[config.mk]
export PLATFORM = asap7
export DESIGN_NAME = rcpu_io_uart
export DESIGN_NICKNAME = d
export VERILOG_FILES = /design/src/rtl/rcpu_io_pkg.sv /design/src/rtl/rcpu_io_fifo.sv /design/src/rtl/rcpu_io_uart.sv
export SDC_FILE = /design/constraint.sdc
export NUM_CORES = 1
export LEC_CHECK = 0
export ABC_AREA = 0
export BUFFER_PORTS_ARGS = -buffer_cell BUFx4_ASAP7_75t_R
export CAP_MARGIN = 15
export CORE_MARGIN = 1
export CORE_UTILIZATION = 56
export CORNER = TC
export DETAILED_ROUTE_END_ITERATION = 8
export PLACE_DENSITY_LB_ADDON = 0.15
export SYNTH_ARGS = -nofsm -noshare
export SYNTH_HDL_FRONTEND = slang
export SYNTH_SLANG_ARGS = --single-unit
[constraint.sdc]
# times in ps, capacitances in fF
create_clock -name clk -period 410 [get_ports clk]
set_input_delay 41 -clock clk [delete_from_list [all_inputs] [get_ports clk]]
set_output_delay 41 -clock clk [all_outputs]
set_load 0.5 [all_outputs]
[src/rtl/rcpu_io_pkg.sv]
// rcpu_io_pkg: shared constants and types for the RCPU IO/UART block.
//   IO_DATA / IO_STATUS / IO_LED : IO register addresses
//   uart_state_e                 : state encoding shared by the TX and RX FSMs
//   ST_*                         : bit positions inside the STATUS register
package rcpu_io_pkg;

  localparam logic [15:0] IO_DATA   = 16'h0000;
  localparam logic [15:0] IO_STATUS = 16'h0001;
  localparam logic [15:0] IO_LED    = 16'h0002;

  typedef enum logic [1:0] {
    IDLE  = 2'd0,
    START = 2'd1,
    DATA  = 2'd2,
    STOP  = 2'd3
  } uart_state_e;

  localparam int unsigned ST_TX_EMPTY    = 0;
  localparam int unsigned ST_RX_NONEMPTY = 1;
  localparam int unsigned ST_TX_FULL     = 2;
  localparam int unsigned ST_RX_OVERRUN  = 3;

endpackage

[src/rtl/rcpu_io_fifo.sv]
// rcpu_io_fifo: 8-bit synchronous FIFO, DEPTH entries (power of two).
//   clk, resetq        : clock, async active-high reset (empties the FIFO)
//   push, push_data    : write request; accepted when not full or when popping
//   pop                : read request; ignored when empty
//   pop_data_c         : head entry (combinational, valid while !empty)
//   full, empty        : registered occupancy flags
module rcpu_io_fifo #(
  parameter int unsigned DEPTH = 8
) (
  input  logic       clk,
  input  logic       resetq,
  input  logic       push,
  input  logic [7:0] push_data,
  input  logic       pop,
  output logic [7:0] pop_data_c,
  output logic       full,
  output logic       empty
);

  localparam int unsigned AW = $clog2(DEPTH);
  localparam logic [AW:0] FULL_CNT = (AW+1)'(DEPTH);

  logic [7:0]    mem [DEPTH];
  logic [AW-1:0] wr_ptr, rd_ptr;
  logic [AW:0]   count, count_n;
  logic          do_push_c, do_pop_c;

  // A push into a full FIFO still succeeds if an entry leaves in the same cycle.
  assign do_pop_c  = pop && !empty;
  assign do_push_c = push && (!full || do_pop_c);
  assign pop_data_c = mem[rd_ptr];

  // Occupancy next-state
  always_comb begin
    count_n = count;
    if (do_push_c && !do_pop_c)      count_n = count + 1'b1;
    else if (!do_push_c && do_pop_c) count_n = count - 1'b1;
  end

  // Pointers wrap naturally at AW bits
  always_ff @(posedge clk or posedge resetq) begin
    if (resetq) begin
      wr_ptr <= '0;
      rd_ptr <= '0;
      count  <= '0;
      full   <= 1'b0;
      empty  <= 1'b1;
    end else begin
      if (do_push_c) wr_ptr <= wr_ptr + 1'b1;
      if (do_pop_c)  rd_ptr <= rd_ptr + 1'b1;
      count <= count_n;
      full  <= (count_n == FULL_CNT);
      empty <= (count_n == '0);
    end
  end

  // Storage
  always_ff @(posedge clk) begin
    if (do_push_c) mem[wr_ptr] <= push_data;
  end

endmodule

[src/rtl/rcpu_io_uart.sv]
// rcpu_io_uart: CPU IO slave with UART (TX/RX FIFOs) and an LED register.
//   clk, resetq                  : clock, async active-high reset
//   io_read_enable/write_enable  : one-cycle CPU access strobes
//   io_address, io_write_data    : access address and write data
//   io_read_data                 : registered read data, held until next read
//   uart_tx / uart_rx            : serial out (idle high) / async serial in
//   leds                         : LED register output
module rcpu_io_uart
  import rcpu_io_pkg::*;
#(
  parameter int unsigned CLKS_PER_BIT = 104,
  parameter int unsigned FIFO_DEPTH   = 8
) (
  input  logic        clk,
  input  logic        resetq,
  input  logic        io_read_enable,
  input  logic        io_write_enable,
  input  logic [15:0] io_address,
  input  logic [15:0] io_write_data,
  output logic [15:0] io_read_data,
  output logic        uart_tx,
  input  logic        uart_rx,
  output logic [7:0]  leds
);

  localparam logic [15:0] BIT_END  = 16'(CLKS_PER_BIT - 1);
  localparam logic [15:0] HALF_END = 16'(CLKS_PER_BIT / 2 - 1);

  logic       tx_fifo_full, tx_fifo_empty, rx_fifo_full, rx_fifo_empty;
  logic [7:0] tx_fifo_dout_c, rx_fifo_dout_c;
  logic       tx_push_c, tx_pop_c, rx_push_c, rx_pop_c;
  logic       tx_empty_c, rx_overrun;
  logic [15:0] status_c, rd_mux_c;
  logic       unused_c;

  uart_state_e tx_state, tx_state_n, rx_state, rx_state_n;
  logic [15:0] tx_cnt, tx_cnt_n, rx_cnt, rx_cnt_n;
  logic [2:0]  tx_bit, tx_bit_n, rx_bit, rx_bit_n;
  logic [7:0]  tx_shift, tx_shift_n, rx_shift, rx_shift_n;
  logic        tx_line_n;
  logic        rx_s1, rx_s2, rx_prev;

  assign unused_c  = ^io_write_data[15:8];
  assign tx_push_c = io_write_enable && (io_address == IO_DATA);
  assign rx_pop_c  = io_read_enable && (io_address == IO_DATA);
  assign tx_empty_c = tx_fifo_empty && (tx_state == IDLE);

  rcpu_io_fifo #(.DEPTH(FIFO_DEPTH)) u_tx_fifo (
    .clk(clk), .resetq(resetq), .push(tx_push_c), .push_data(io_write_data[7:0]),
    .pop(tx_pop_c), .pop_data_c(tx_fifo_dout_c), .full(tx_fifo_full), .empty(tx_fifo_empty)
  );

  rcpu_io_fifo #(.DEPTH(FIFO_DEPTH)) u_rx_fifo (
    .clk(clk), .resetq(resetq), .push(rx_push_c), .push_data(rx_shift),
    .pop(rx_pop_c), .pop_data_c(rx_fifo_dout_c), .full(rx_fifo_full), .empty(rx_fifo_empty)
  );

  // Read mux built from current (pre-write) state
  always_comb begin
    status_c = '0;
    status_c[ST_TX_EMPTY]    = tx_empty_c;
    status_c[ST_RX_NONEMPTY] = !rx_fifo_empty;
    status_c[ST_TX_FULL]     = tx_fifo_full;
    status_c[ST_RX_OVERRUN]  = rx_overrun;
    rd_mux_c = '0;
    case (io_address)
      IO_DATA:   rd_mux_c = rx_fifo_empty ? 16'h0000 : {8'h01, rx_fifo_dout_c};
      IO_STATUS: rd_mux_c = status_c;
      IO_LED:    rd_mux_c = {8'h00, leds};
      default:   rd_mux_c = '0;
    endcase
  end

  // CPU-visible registers
  always_ff @(posedge clk or posedge resetq) begin
    if (resetq) begin
      io_read_data <= '0;
      leds         <= '0;
      rx_overrun   <= 1'b0;
    end else begin
      if (io_read_enable) io_read_data <= rd_mux_c;
      if (io_write_enable && (io_address == IO_LED)) leds <= io_write_data[7:0];
      // A full RX FIFO can only accept the byte if the CPU pops in the same cycle
      if (rx_push_c && rx_fifo_full && !rx_pop_c)
        rx_overrun <= 1'b1;
      else if (io_write_enable && (io_address == IO_STATUS) && io_write_data[0])
        rx_overrun <= 1'b0;
    end
  end

  // TX state register; uart_tx is the registered line value
  always_ff @(posedge clk or posedge resetq) begin
    if (resetq) begin
      tx_state <= IDLE;
      tx_cnt   <= '0;
      tx_bit   <= '0;
      tx_shift <= '0;
      uart_tx  <= 1'b1;
    end else begin
      tx_state <= tx_state_n;
      tx_cnt   <= tx_cnt_n;
      tx_bit   <= tx_bit_n;
      tx_shift <= tx_shift_n;
      uart_tx  <= tx_line_n;
    end
  end

  // TX next state; STOP reloads directly so consecutive frames have no idle gap
  always_comb begin
    tx_state_n = tx_state;
    tx_cnt_n   = tx_cnt;
    tx_bit_n   = tx_bit;
    tx_shift_n = tx_shift;
    tx_line_n  = 1'b1;
    tx_pop_c   = 1'b0;
    case (tx_state)
      IDLE: begin
        if (!tx_fifo_empty) begin
          tx_pop_c   = 1'b1;
          tx_shift_n = tx_fifo_dout_c;
          tx_cnt_n   = '0;
          tx_state_n = START;
          tx_line_n  = 1'b0;
        end
      end
      START: begin
        tx_line_n = 1'b0;
        if (tx_cnt == BIT_END) begin
          tx_cnt_n   = '0;
          tx_bit_n   = '0;
          tx_state_n = DATA;
          tx_line_n  = tx_shift[0];
        end else tx_cnt_n = tx_cnt + 1'b1;
      end
      DATA: begin
        tx_line_n = tx_shift[0];
        if (tx_cnt == BIT_END) begin
          tx_cnt_n   = '0;
          tx_shift_n = {1'b0, tx_shift[7:1]};
          if (tx_bit == 3'd7) begin
            tx_state_n = STOP;
            tx_line_n  = 1'b1;
          end else begin
            tx_bit_n  = tx_bit + 1'b1;
            tx_line_n = tx_shift[1];
          end
        end else tx_cnt_n = tx_cnt + 1'b1;
      end
      STOP: begin
        if (tx_cnt == BIT_END) begin
          tx_cnt_n = '0;
          if (!tx_fifo_empty) begin
            tx_pop_c   = 1'b1;
            tx_shift_n = tx_fifo_dout_c;
            tx_state_n = START;
            tx_line_n  = 1'b0;
          end else tx_state_n = IDLE;
        end else tx_cnt_n = tx_cnt + 1'b1;
      end
      default: tx_state_n = IDLE;
    endcase
  end

  // RX synchronizer, edge history and state register
  always_ff @(posedge clk or posedge resetq) begin
    if (resetq) begin
      rx_s1    <= 1'b1;
      rx_s2    <= 1'b1;
      rx_prev  <= 1'b1;
      rx_state <= IDLE;
      rx_cnt   <= '0;
      rx_bit   <= '0;
      rx_shift <= '0;
    end else begin
      rx_s1    <= uart_rx;
      rx_s2    <= rx_s1;
      rx_prev  <= rx_s2;
      rx_state <= rx_state_n;
      rx_cnt   <= rx_cnt_n;
      rx_bit   <= rx_bit_n;
      rx_shift <= rx_shift_n;
    end
  end

  // RX next state; all samples taken at mid-bit relative to the start edge
  always_comb begin
    rx_state_n = rx_state;
    rx_cnt_n   = rx_cnt;
    rx_bit_n   = rx_bit;
    rx_shift_n = rx_shift;
    rx_push_c  = 1'b0;
    case (rx_state)
      IDLE: begin
        if (rx_prev && !rx_s2) begin
          rx_cnt_n   = '0;
          rx_state_n = START;
        end
      end
      START: begin
        if (rx_cnt == HALF_END) begin
          rx_cnt_n   = '0;
          rx_bit_n   = '0;
          rx_state_n = rx_s2 ? IDLE : DATA;
        end else rx_cnt_n = rx_cnt + 1'b1;
      end
      DATA: begin
        if (rx_cnt == BIT_END) begin
          rx_cnt_n   = '0;
          rx_shift_n = {rx_s2, rx_shift[7:1]};
          if (rx_bit == 3'd7) rx_state_n = STOP;
          else                rx_bit_n   = rx_bit + 1'b1;
        end else rx_cnt_n = rx_cnt + 1'b1;
      end
      STOP: begin
        if (rx_cnt == BIT_END) begin
          rx_cnt_n   = '0;
          rx_push_c  = rx_s2;
          rx_state_n = IDLE;
        end else rx_cnt_n = rx_cnt + 1'b1;
      end
      default: rx_state_n = IDLE;
    endcase
  end

endmodule

==> results.md, run 1 <==
* Filler Cells Inserted at between 1500 and 2000
* Library cells used by synthesis at 38
* Final setup fails at 0
* DP Worst Slack at around 26 ps
* Share of layout cells above drive strength 1 at 31.5%
* Max-cap violations at 0
* Compound-Gate Fraction of Synth Area at 21.7%
* Run status: finished, final reports clean
* Top cell type by total area after synthesis: DFFASRHQNx1
* Post-route insts no fill at 1580
* Routability Congestion at around 0.59
* Crit path arrival time at between 400 and 500 ps
* Routed WL at about 3200 um
* Min-delay worst type: in2reg
* CP Class: reg2reg
* Placed cell count at 1500
* Post-route setup TNS at 0 ps
* Power Dens Cells at just under 8000 mW/mm2
* Global-route wire length before repair at 5150 um
* Initial Util at 56.7%
* Layout Utilization at ~62%
* CTS resizes at 0
* WP buf/inv at 0
* DRT Pass-1 Iters at 3
* Cells on worst reg2reg path at 6
* CP Capture Type: flop
* CP Data Required Time at between 500 and 600 ps
* Period utilisation layout at between 90% and 100%
* Critical path depth in cells at 6
* Peak supply drop at 2.27 mV
* GRT overflow at 0
* Vias at approximately 12000
* Root buf cell: BUFx4
* Main flop type after synthesis: DFFHQNx1
* Peak Freq at 2670 MHz
* Wire length per cell at ~2.0 um
* Hold Fails Final Rpt at 0
* Largest cells by area after synthesis: DFFASRHQNx1 23%, DFFHQNx1 21%, NAND2x1 10%
* Seq cells post-synth at approximately 230
* Area delta synth->final at 9.84%
* DR DRC count at 0
* CP max stage delay at approximately 87 ps
* Simple-gate share of the synthesized area at ~25%
* Slew HR at 43.7%
* Die Y-Extent at 19.7 um
* IO Pins at 62
* Critical path cell sequence: NOR3x1 > NAND3x1 > OR3x1 > AO21x1 > OR4x1 > OA21x2
* Seq/Total Area, Yosys at between 40% and 50%
* Die W at between 15 and 20 um
* I/O Buffers at 46
* Adder-cell share of the synthesized area at 0%
* Vias in the first global route at roughly 11000
* Syn_area_per_cell at about 0.14 um2
* Delay-heaviest family, CP: simple AND/OR/NAND/NOR gates
* HPWL Detailed at 2220 um
* Via/cell ratio at ~7.3
* Clock Latency Late Sink at around 100 ps
* Async set or reset register ratio after synthesis at around 45%
* Ant. Diodes at 0
* CTS HTree Levels at 1
* Longest Clk Path Bufs at 3
* CTS tree: done
* Hold path depth at 5
* Leak at roughly 0.18 uW
* Antenna viol nets, final at 0
* Total GRT Usage at about a tenth
* Least-Margin Pin Slew at approximately 180 ps
* Tmin final at 375 ps
* Crit. Startpoint: tx_cnt[0]$_DFFE_PP0P_
* Fin. max-slew vios at 0
* YS warnings at 1
* Launching point of the worst reg2reg path: tx_cnt[0]$_DFFE_PP0P_
* Final setup margin at approximately 35 ps
* CP max-delay cell: DFFASRHQNx1
* Synth top area share at about 23%
* Clock Skews at 7.14 ps
* Post-Syn Area at between 150 and 200 um2
* Hold path start: uart_rx
* Crit path launch type: flop
* Final nets at 1466
* Die area at about 390 um2
* RSZ-0062 raised after global routing: false
* DR iter-0 viols at between 200 and 250
* Sink Count at approximately 230
* Clock transition at path regs at approximately 16 ps
* Largest family of logic cells by synthesized area: simple AND/OR/NAND/NOR gates
* Critical-path maximum fanout at 13
* Xor and xnor area share after synthesis at 2.56%
* Syn Inst Count at approximately 1300
* CTS buffer count at 29
* Pin count of the biggest net entering global routing at 55
* Core area at 309 um2
* Core Rows at 65
-- worst min-delay path: stages --
cell and delay, ps:
BUFx2 15, BUFx2 17, BUFx2 17, BUFx4 24, BUFx2 18
-- sequential cells by signal (all words and copies together) (netlist names), 2 cells and up --
register	count
u_rx_fifo.mem	64
u_tx_fifo.mem	64
rx_cnt	16
tx_cnt	16
io_read_data	9
leds	8
rx_shift	8
tx_shift	8
u_rx_fifo.count	4
u_tx_fifo.count	4
rx_bit	3
tx_bit	3
u_rx_fifo.rd_ptr	3
u_rx_fifo.wr_ptr	3
u_tx_fifo.rd_ptr	3
u_tx_fifo.wr_ptr	3
rx_state	2
tx_state	2
-- layout by cell type (no fill, tap or decap), types with 3 or more instances in the layout --
cell | netlist | final
OA211x2 | 54 | 54
NOR2x1 | 28 | 28
OR2x2 | 11 | 11
AO211x2 | 4 | 4
BUFx4f | 3 | 8
OA22x2 | 4 | 4
XOR2x2 | 3 | 3
NOR3x1 | 5 | 5
NAND2x1 | 205 | 205
AND5x2 | 3 | 3
AND4x1 | 17 | 17
OAI21x1 | 26 | 26
BUFx3 | 3 | 16
OR5x1 | 8 | 8
OAI22x1 | 7 | 7
BUFx4 | 0 | 50
OR3x1 | 55 | 55
AND5x1 | 6 | 6
AND2x2 | 76 | 76
BUFx2 | 77 | 37
OR4x1 | 22 | 22
AO21x1 | 58 | 58
TIELOx1 | 1 | 7
DFFASRHQNx1 | 104 | 104
DFFHQNx1 | 128 | 128
OA21x2 | 122 | 122
AO33x2 | 7 | 7
AOI21x1 | 51 | 51
AO32x1 | 3 | 3
TIEHIx1 | 1 | 104
BUFx8 | 0 | 26
INVx1 | 120 | 120
AOI211x1 | 3 | 3
AND3x1 | 32 | 32
XNOR2x2 | 25 | 25
NAND3x1 | 4 | 4
-- final cells by class --
class | count | area [um2] | area share [%]
timing repair buffer | 92 | 8.43 | 4.38
multi-input combinational | 843 | 86.1 | 44.7
clock inverter | 3 | 0.219 | 0.114
clock buffer | 49 | 6.95 | 3.62
tap | 130 | 3.79 | 1.97
sequential | 232 | 76.7 | 39.9
tie | 111 | 4.86 | 2.52
inverter | 120 | 5.28 | 2.74
-- cells by family (layout without fill, tap and decap cells) --
family | count (synthesis) | count (layout)
AND/OR/NAND/NOR | 473 | 473
AO/OA/AOI/OAI | 342 | 342
flip-flops | 232 | 232
buffers and inverters | 208 | 264
XOR/XNOR | 28 | 28
other | 2 | 111
-- metal layers --
| layer | wire length, um | global-route usage [%] | up-vias |
|---|---|---|---|
| M4 | 242 | 1.73 | 81 |
| M1 | - | - | 4512 |
| M5 | 73 | 1.77 | 0 |
| M7 | 0 | 0 | - |
| M3 | 1650 | 21.5 | 459 |
| M2 | 1260 | 23.8 | 6529 |
| M6 | 0 | 0 | 0 |
-- path summary, 6_finish.rpt --
kind	slack (ps)	endpoint
worst min register to register	48	rx_s2$_DFF_PP1_
worst min-delay path	18	rx_s1$_DFF_PP1_
worst max register to register	35	u_tx_fifo.mem[7][4]$_DFFE_PP_
max in group asynchronous	278	tx_cnt[5]$_DFFE_PP0P_
worst max-delay path	35	u_tx_fifo.mem[7][4]$_DFFE_PP_
min in group asynchronous	20	u_tx_fifo.rd_ptr[1]$_DFFE_PP0P_
-- power by group --
group	switching [uW]	internal (uW)	leakage [uW]
clock	241	310	0.00923
combinational	123	123	0.124
sequential	76.2	656	0.0448
-- per-stage QoR --
stage	cell area (um2)	total power [uW]	hold slack, ps
floorplan	180	957	30.6
global placement	183	985	47.1
detailed placement	183	989	47.5
CTS	192	1530	2.95
global route	192	1580	8.86
finish	192	1530	17.7
-- repair_timing --
action / 4_1_cts / 5_1_grt
setup endpoints to repair: 0 / 0
setup buffers: 0 / 0
hold endpoints to repair: 127 / 1
hold buffers: 27 / 1
-- cell usage after synthesis (all sizes together) (23+ instances only) --
library cell  number
NAND2            205
DFFHQN           128
OA21             122
INV              120
DFFASRHQN        104
BUF               88
AND2              76
AO21              58
OR3               55
OA211             54
AOI21             51
AND3              32
NOR2              28
OAI21             26
XNOR2             25
OR4               23
Note: power is estimated with default switching activity, not from simulation.
==> run 2, diff against run 1 <==
--- a/config.mk
+++ b/config.mk
@@ -5,13 +5,14 @@
 export SDC_FILE = /design/constraint.sdc
 export NUM_CORES = 1
 export LEC_CHECK = 0
-export ABC_AREA = 0
+export ABC_AREA = 1
 export BUFFER_PORTS_ARGS = -buffer_cell BUFx4_ASAP7_75t_R
 export CAP_MARGIN = 15
 export CORE_MARGIN = 1
 export CORE_UTILIZATION = 56
 export CORNER = TC
 export DETAILED_ROUTE_END_ITERATION = 8
+export HOLD_SLACK_MARGIN = 2.0
 export PLACE_DENSITY_LB_ADDON = 0.15
 export SYNTH_ARGS = -nofsm -noshare
 export SYNTH_HDL_FRONTEND = slang
==> results.md, run 2 <==
* Post-route setup TNS at 0 ps
* Clock Latency Late Sink at approximately 100 ps
* Biggest registers after layout: u_rx_fifo.mem (64), u_tx_fifo.mem (64)
* DR iter-0 viols at roughly 270
* CP Data Required Time at roughly 500 ps
* Pin count of the biggest net entering global routing at 53
* Vias in the first global route at approximately 11000
* Period utilisation layout at slightly below 100%
* Share of layout cells above drive strength 1 at 18.2%
* Least-Margin Pin Slew at between 200 and 250 ps
* Run status: finished, final reports clean
* CTS buffer count at 29
* Final setup margin at around 13 ps
* Crit path launch type: flop
* CP Class: reg2reg
* Clock transition at path regs at between 10 and 15 ps
* Dpl cell area at 191 um2
* Peak Freq at roughly 2500 MHz
* Final nets at between 1500 and 2000
* Die Y-Extent at about 20 um
* Global-route wire length before repair at between 5000 and 6000 um
* Hold Fails Final Rpt at 0
* Syn Inst Count at 1377
* Sink Count at 232
* Post-Syn Area at roughly 180 um2
* Most frequent cells in the layout: 205 x OAI21x1, 204 x INVx1, 156 x NAND2x1
* Syn_area_per_cell at around 0.13 um2
* CP Capture Type: flop
* Wire length per cell at between 1.5 and 2 um
* Final Cell Area at ~200 um2
* Filler Cells Inserted at 1821
* Routability Congestion at around 0.57
* Crit path arrival time at 478 ps
* Seq cells post-synth at 232
* Vias at roughly 12000
* Ant. Diodes at 0
* Most common cell after layout, fill and taps aside: OAI21x1
* YS warnings at 1
* Top cell type by total area after synthesis: DFFASRHQNx1
* Core area at 320 um2
* Longest Clk Path Bufs at 3
* Tmin final at about 400 ps
* Final setup fails at 0
* Critical-path maximum fanout at 12
* Total Power at between 1500 and 2000 uW
* IO Pins at 62
* I/O Buffers at 46
* CTS HTree Levels at 1
* HPWL Detailed at 2410 um
* Peak supply drop at about 2.9 mV
* DP Worst Slack at approximately 18 ps
* Synth top area share at a little over a fifth
* Seq/Total Area, Yosys at 42.2%
* Synth top cells by count: 205 x INVx1, 205 x OAI21x1, 156 x NAND2x1
* Root buf cell: BUFx4
* Antenna viol nets, final at 0
* Layout Utilization at a little over three fifths
* Async set or reset register ratio after synthesis at between 40 and 50%
* Main flop type after synthesis: DFFHQNx1
* Via/cell ratio at 7.05
* Min-delay worst type: in2reg
* Clock Skews at between 7 and 8 ps
* Power Dens Cells at about 9400 mW/mm2
* Initial Util at between 50% and 60%
* Max-cap violations at 0
* Die W at 20.0 um
* Die area at 401 um2
* Largest cells by area after synthesis: DFFASRHQNx1 22%, DFFHQNx1 21%, OAI21x1 13%
* Fin. max-slew vios at 0
* Total GRT Usage at about 10%
* GRT overflow at 0
* Routed WL at roughly 3400 um
* Slew HR at a little under two fifths
* RSZ-0062 raised after global routing: false
* CTS tree: done
* Area delta synth->final at 11.0%
* DR DRC count at 0
* Leak at 0.172 uW
* DRT Pass-1 Iters at 4
* Library cells used by synthesis at 39
* Core Rows at 66
==> run 2: cell types whose count changed in the layout (fill, tap and decap cells not counted), sizes merged, moves of 22 or more <==
| cell | delta |
|---|---|
| BUF | +28 |
| OA211 | -34 |
| AND2 | -60 |
| XNOR2 | -24 |
| OR4 | -22 |
| NOR2 | +79 |
| OA21 | -89 |
| OAI21 | +179 |
| INV | +84 |
| NAND2 | -40 |
| AO21 | +67 |
| AOI21 | -29 |
==> run 2: worst max-delay path, stage by stage (launching register included) <==
cell	delay, ps
DFFASRHQNx1	68
NOR2x1	31
NAND3x1	15
NOR2x1	24
NAND3x1	17
INVx1	27
OA21x2	46
NAND2x1	49
OR3x1	74
OAI21x1	21
==> run 2: final timing paths <==
path | start | end | slack (ps) | cells after the start
setup / recovery | rx_cnt[1]$_DFFE_PP0P_ | u_rx_fifo.mem[5][6]$_DFFE_PP_ | 13 | 9
max in group asynchronous | resetq | rx_cnt[7]$_DFFE_PP0P_ | 287 | 5
setup reg to reg | rx_cnt[1]$_DFFE_PP0P_ | u_rx_fifo.mem[5][6]$_DFFE_PP_ | 13 | 9
min in group asynchronous | resetq | rx_shift[7]$_DFFE_PP0P_ | 21 | 4
hold / removal | io_write_data[5] | u_tx_fifo.mem[0][5]$_DFFE_PP_ | 13 | 5
hold reg to reg | rx_s1$_DFF_PP1_ | rx_s2$_DFF_PP1_ | 47 | 1
==> run 2: layout make-up <==
| type | instances | area (um2) | area share, % |
|---|---|---|---|
| Multi-Input combinational cell | 858 | 88.9 | 44.0 |
| Sequential cell | 232 | 76.7 | 38.0 |
| Timing Repair Buffer | 117 | 10.8 | 5.35 |
| Inverter | 207 | 9.16 | 4.53 |
| Clock buffer | 52 | 7.79 | 3.85 |
| Tie cell | 111 | 4.86 | 2.40 |
| Tap cell | 132 | 3.85 | 1.90 |
==> run 2: cells by family (layout without fill, tap and decap cells) <==
family,Yosys count,count (layout),share of synthesized area [%]
AOI/OAI and AO/OA,436,436,26.0
and+or+nand+nor,400,400,20.9
buffers and inverters,285,376,8.96
DFF,232,232,42.2
xor gates and xnor gates,22,22,1.94
other,2,111,0.0481
==> run 2: timing repair <==
| action | in CTS | in global routing |
|---|---|---|
| hold buffers | 35 | 0 |
| setup endpoints to repair | 0 | 46 |
| hold endpoints to repair | 124 | 0 |
| resized for setup | 0 | 3 |
| setup buffers | 0 | 7 |
==> run 2: metal layers <==
| metal | vias to the layer above | routed length, um | global-route usage, % |
|---|---|---|---|
| M5 | 0 | 89 | 1.89 |
| M1 | 4732 | - | - |
| M3 | 469 | 1750 | 21.5 |
| M6 | 0 | 0 | 0 |
| M2 | 6760 | 1310 | 24.0 |
| M4 | 79 | 249 | 1.79 |
| M7 | - | 0 | 0 |
==> run 2: per-stage QoR <==
stage | hold WS (ps) | std cells
4_1_cts | 9.03 | 1702
2_1_floorplan | 30.6 | 1486
6_report | 13.4 | 1709
5_1_grt | 6.43 | 1709
3_3_place_gp | 47.5 | 1615
3_5_place_dp | 48.1 | 1615
==> run 2: power by group <==
| part | total [uW] | internal [uW] | switching [uW] |
|---|---|---|---|
| clock network | 590 | 350 | 239 |
| logic | 597 | 258 | 339 |
| registers | 708 | 658 | 50.0 |
==> run 3, diff against run 2 <==
--- a/config.mk
+++ b/config.mk
@@ -11,6 +11,7 @@
 export CORE_MARGIN = 1
 export CORE_UTILIZATION = 56
 export CORNER = TC
+export CTS_BUF_LIST = BUFx16f_ASAP7_75t_R
 export DETAILED_ROUTE_END_ITERATION = 8
 export HOLD_SLACK_MARGIN = 2.0
 export PLACE_DENSITY_LB_ADDON = 0.15
==> results.md, run 3 (same netlist as run 2, synthesis figures left out) <==
* Run status: finished, final reports clean
* CP Capture Type: flop
* Wire length per cell at 1.99 um
* Peak supply drop at 3.61 mV
* Routability Congestion at ~0.57
* Core area at ~320 um2
* Vias in the first global route at between 10000 and 15000
* Crit path arrival time at about 440 ps
* Root buf cell: BUFx16f
* IO Pins at between 60 and 70
* Switch Pwr at 627 uW
* CTS buffer count at 15
* Max-cap violations at 0
* Core Rows at 66
* Critical-path maximum fanout at 12
* Tmin final at 397 ps
* GRT overflow at 0
* CTS HTree Levels at 1
* Least-Margin Pin Slew at approximately 200 ps
* Post-route insts no fill at roughly 1700
* I/O Buffers at 46
* DRT Pass-1 Iters at 4
* CTS tree: done
* Fin. max-slew vios at 0
* Most frequent cells in the layout: 208 x INVx1, 205 x OAI21x1, 156 x NAND2x1
* Placed cell count at between 1500 and 2000
* Period utilisation layout at a little over nine tenths
* Initial Util at 56.8%
* Global-route wire length before repair at around 5300 um
* Switching fraction of total power at around a third
* WL M4 at about 230 um
* Pin count of the biggest net entering global routing at 53
* HPWL Detailed at 2410 um
* Clock Skews at 7.35 ps
* Area delta synth->final at 8.83%
* Min-delay worst type: in2reg
* Dpl cell area at around 190 um2
* Antenna viol nets, final at 0
* DR iter-0 viols at between 200 and 300
* Routed WL at 3300 um
* Final setup fails at 0
* Die area at 401 um2
* Clock transition at path regs at around 16 ps
* Post-route setup TNS at 0 ps
* Peak Freq at 2520 MHz
* Vias at 11735
* Die Y-Extent at around 20 um
* CP max stage delay at approximately 74 ps
* Most common cell after layout, fill and taps aside: INVx1
* Sink Count at 232
* Filler Cells Inserted at around 1800
* Clk network pwr share at between 20% and 30%
* Longest Clk Path Bufs at 3
* Slew HR at between 30% and 40%
* Leak at around 0.17 uW
* Critical path cell sequence: NOR2x1 > NAND3x1 > NOR2x1 > NAND3x1 > INVx1 > OA21x2 > NAND2x1 > OR3x1 > OAI21x1
* CP max-delay cell: OR3x1
* Crit path launch type: flop
* Total Power at approximately 1800 uW
* Int Pwr at roughly 1200 uW
* Die W at 20.0 um
* DR DRC count at 0
* Total GRT Usage at 9.84%
* Final nets at 1553
* Comb pwr share at between 30% and 40%
* Share of layout cells above drive strength 1 at 15.1%
* Hold Fails Final Rpt at 0
* Routed wl M3 at 1700 um
* Power Dens Cells at around 9000 mW/mm2
* CP Data Required Time at 458 ps
* CP Class: reg2reg
* Clock Latency Late Sink at between 60 and 70 ps
* Biggest registers after layout: u_rx_fifo.mem (64), u_tx_fifo.mem (64)
* M2 wire length at roughly 1300 um
* Reg power frac at 39.4%
* Via/cell ratio at just over 7
* Ant. Diodes at 0
* Final Cell Area at around 200 um2
run 3: cell types whose count changed in the layout (fill, tap and decap cells not counted), sizes merged:
cell / delta
BUF: -63
INV: +10
run 3: worst paths after layout:
path / cells past startpoint / start / slack (ps) / endpoint
worst max-delay path: 9 / rx_cnt[1]$_DFFE_PP0P_ / 13 / u_rx_fifo.mem[1][5]$_DFFE_PP_
worst min-delay path: 2 / io_read_enable / 6 / io_read_data[7]$_DFFE_PP0P_
worst max register to register: 9 / rx_cnt[1]$_DFFE_PP0P_ / 13 / u_rx_fifo.mem[1][5]$_DFFE_PP_
worst min register to register: 1 / rx_s1$_DFF_PP1_ / 47 / rx_s2$_DFF_PP1_
max in group asynchronous: 3 / resetq / 292 / io_read_data[6]$_DFFE_PP0P_
min in group asynchronous: 2 / resetq / 19 / u_rx_fifo.count[3]$_DFF_PP0_
run 3: critical path, delay by kind of cell, from the launching register on:
family,cells,cell delay (ps)
AND/OR/NAND/NOR,6,209
AO/OA/AOI/OAI,2,67
buffers and inverters,1,27
flip-flops,1,68
run 3: area by class of cell:
cell class | count | area, um2 | area share [%]
Clock buffer | 15 | 4.81 | 2.43
Multi-Input combinational cell | 858 | 89.0 | 45.0
Tap cell | 132 | 3.85 | 1.94
Timing Repair Buffer | 91 | 9.01 | 4.55
Clock inverter | 10 | 0.612 | 0.309
Tie cell | 111 | 4.86 | 2.45
Inverter | 207 | 9.16 | 4.62
Sequential cell | 232 | 76.7 | 38.7
run 3: per-layer routing:
metal | track usage [%] | vias up | part of all wire (%)
M1 | - | 4638 | -
M2 | 23.5 | 6603 | 40
M3 | 21.0 | 436 | 51
M4 | 1.70 | 58 | 6.9
M5 | 1.45 | 0 | 1.9
M6 | 0 | 0 | 0
M7 | 0 | - | 0
run 3: what timing repair did:
action / in CTS / in global routing
gates resized for setup: 0 / 3
hold buffers: 2 / 0
setup endpoints to repair: 0 / 41
endpoints found under the hold margin: 1 / 0
setup buffers: 0 / 14
run 3: through the flow:
stage / util [%] / hold WS (ps) / setup WS (ps)
6_report: 61.8 / 6.26 / 12.8
5_1_grt: 61.8 / 3.03 / -1.16
4_1_cts: 61.3 / 2.45 / 10.8
3_5_place_dp: 59.5 / 48.1 / 18.4
3_3_place_gp: 59.5 / 47.5 / 22.1
2_1_floorplan: - / 30.6 / 8.01
run 3: power by group through the flow:
stage	Combinational, uW	Clock, uW	Sequential (uW)
after detailed placement	592	0	724
final	591	500	708
after global placement	586	0	724
after floorplan	518	0	713
after global routing	620	525	710
after CTS	593	504	708
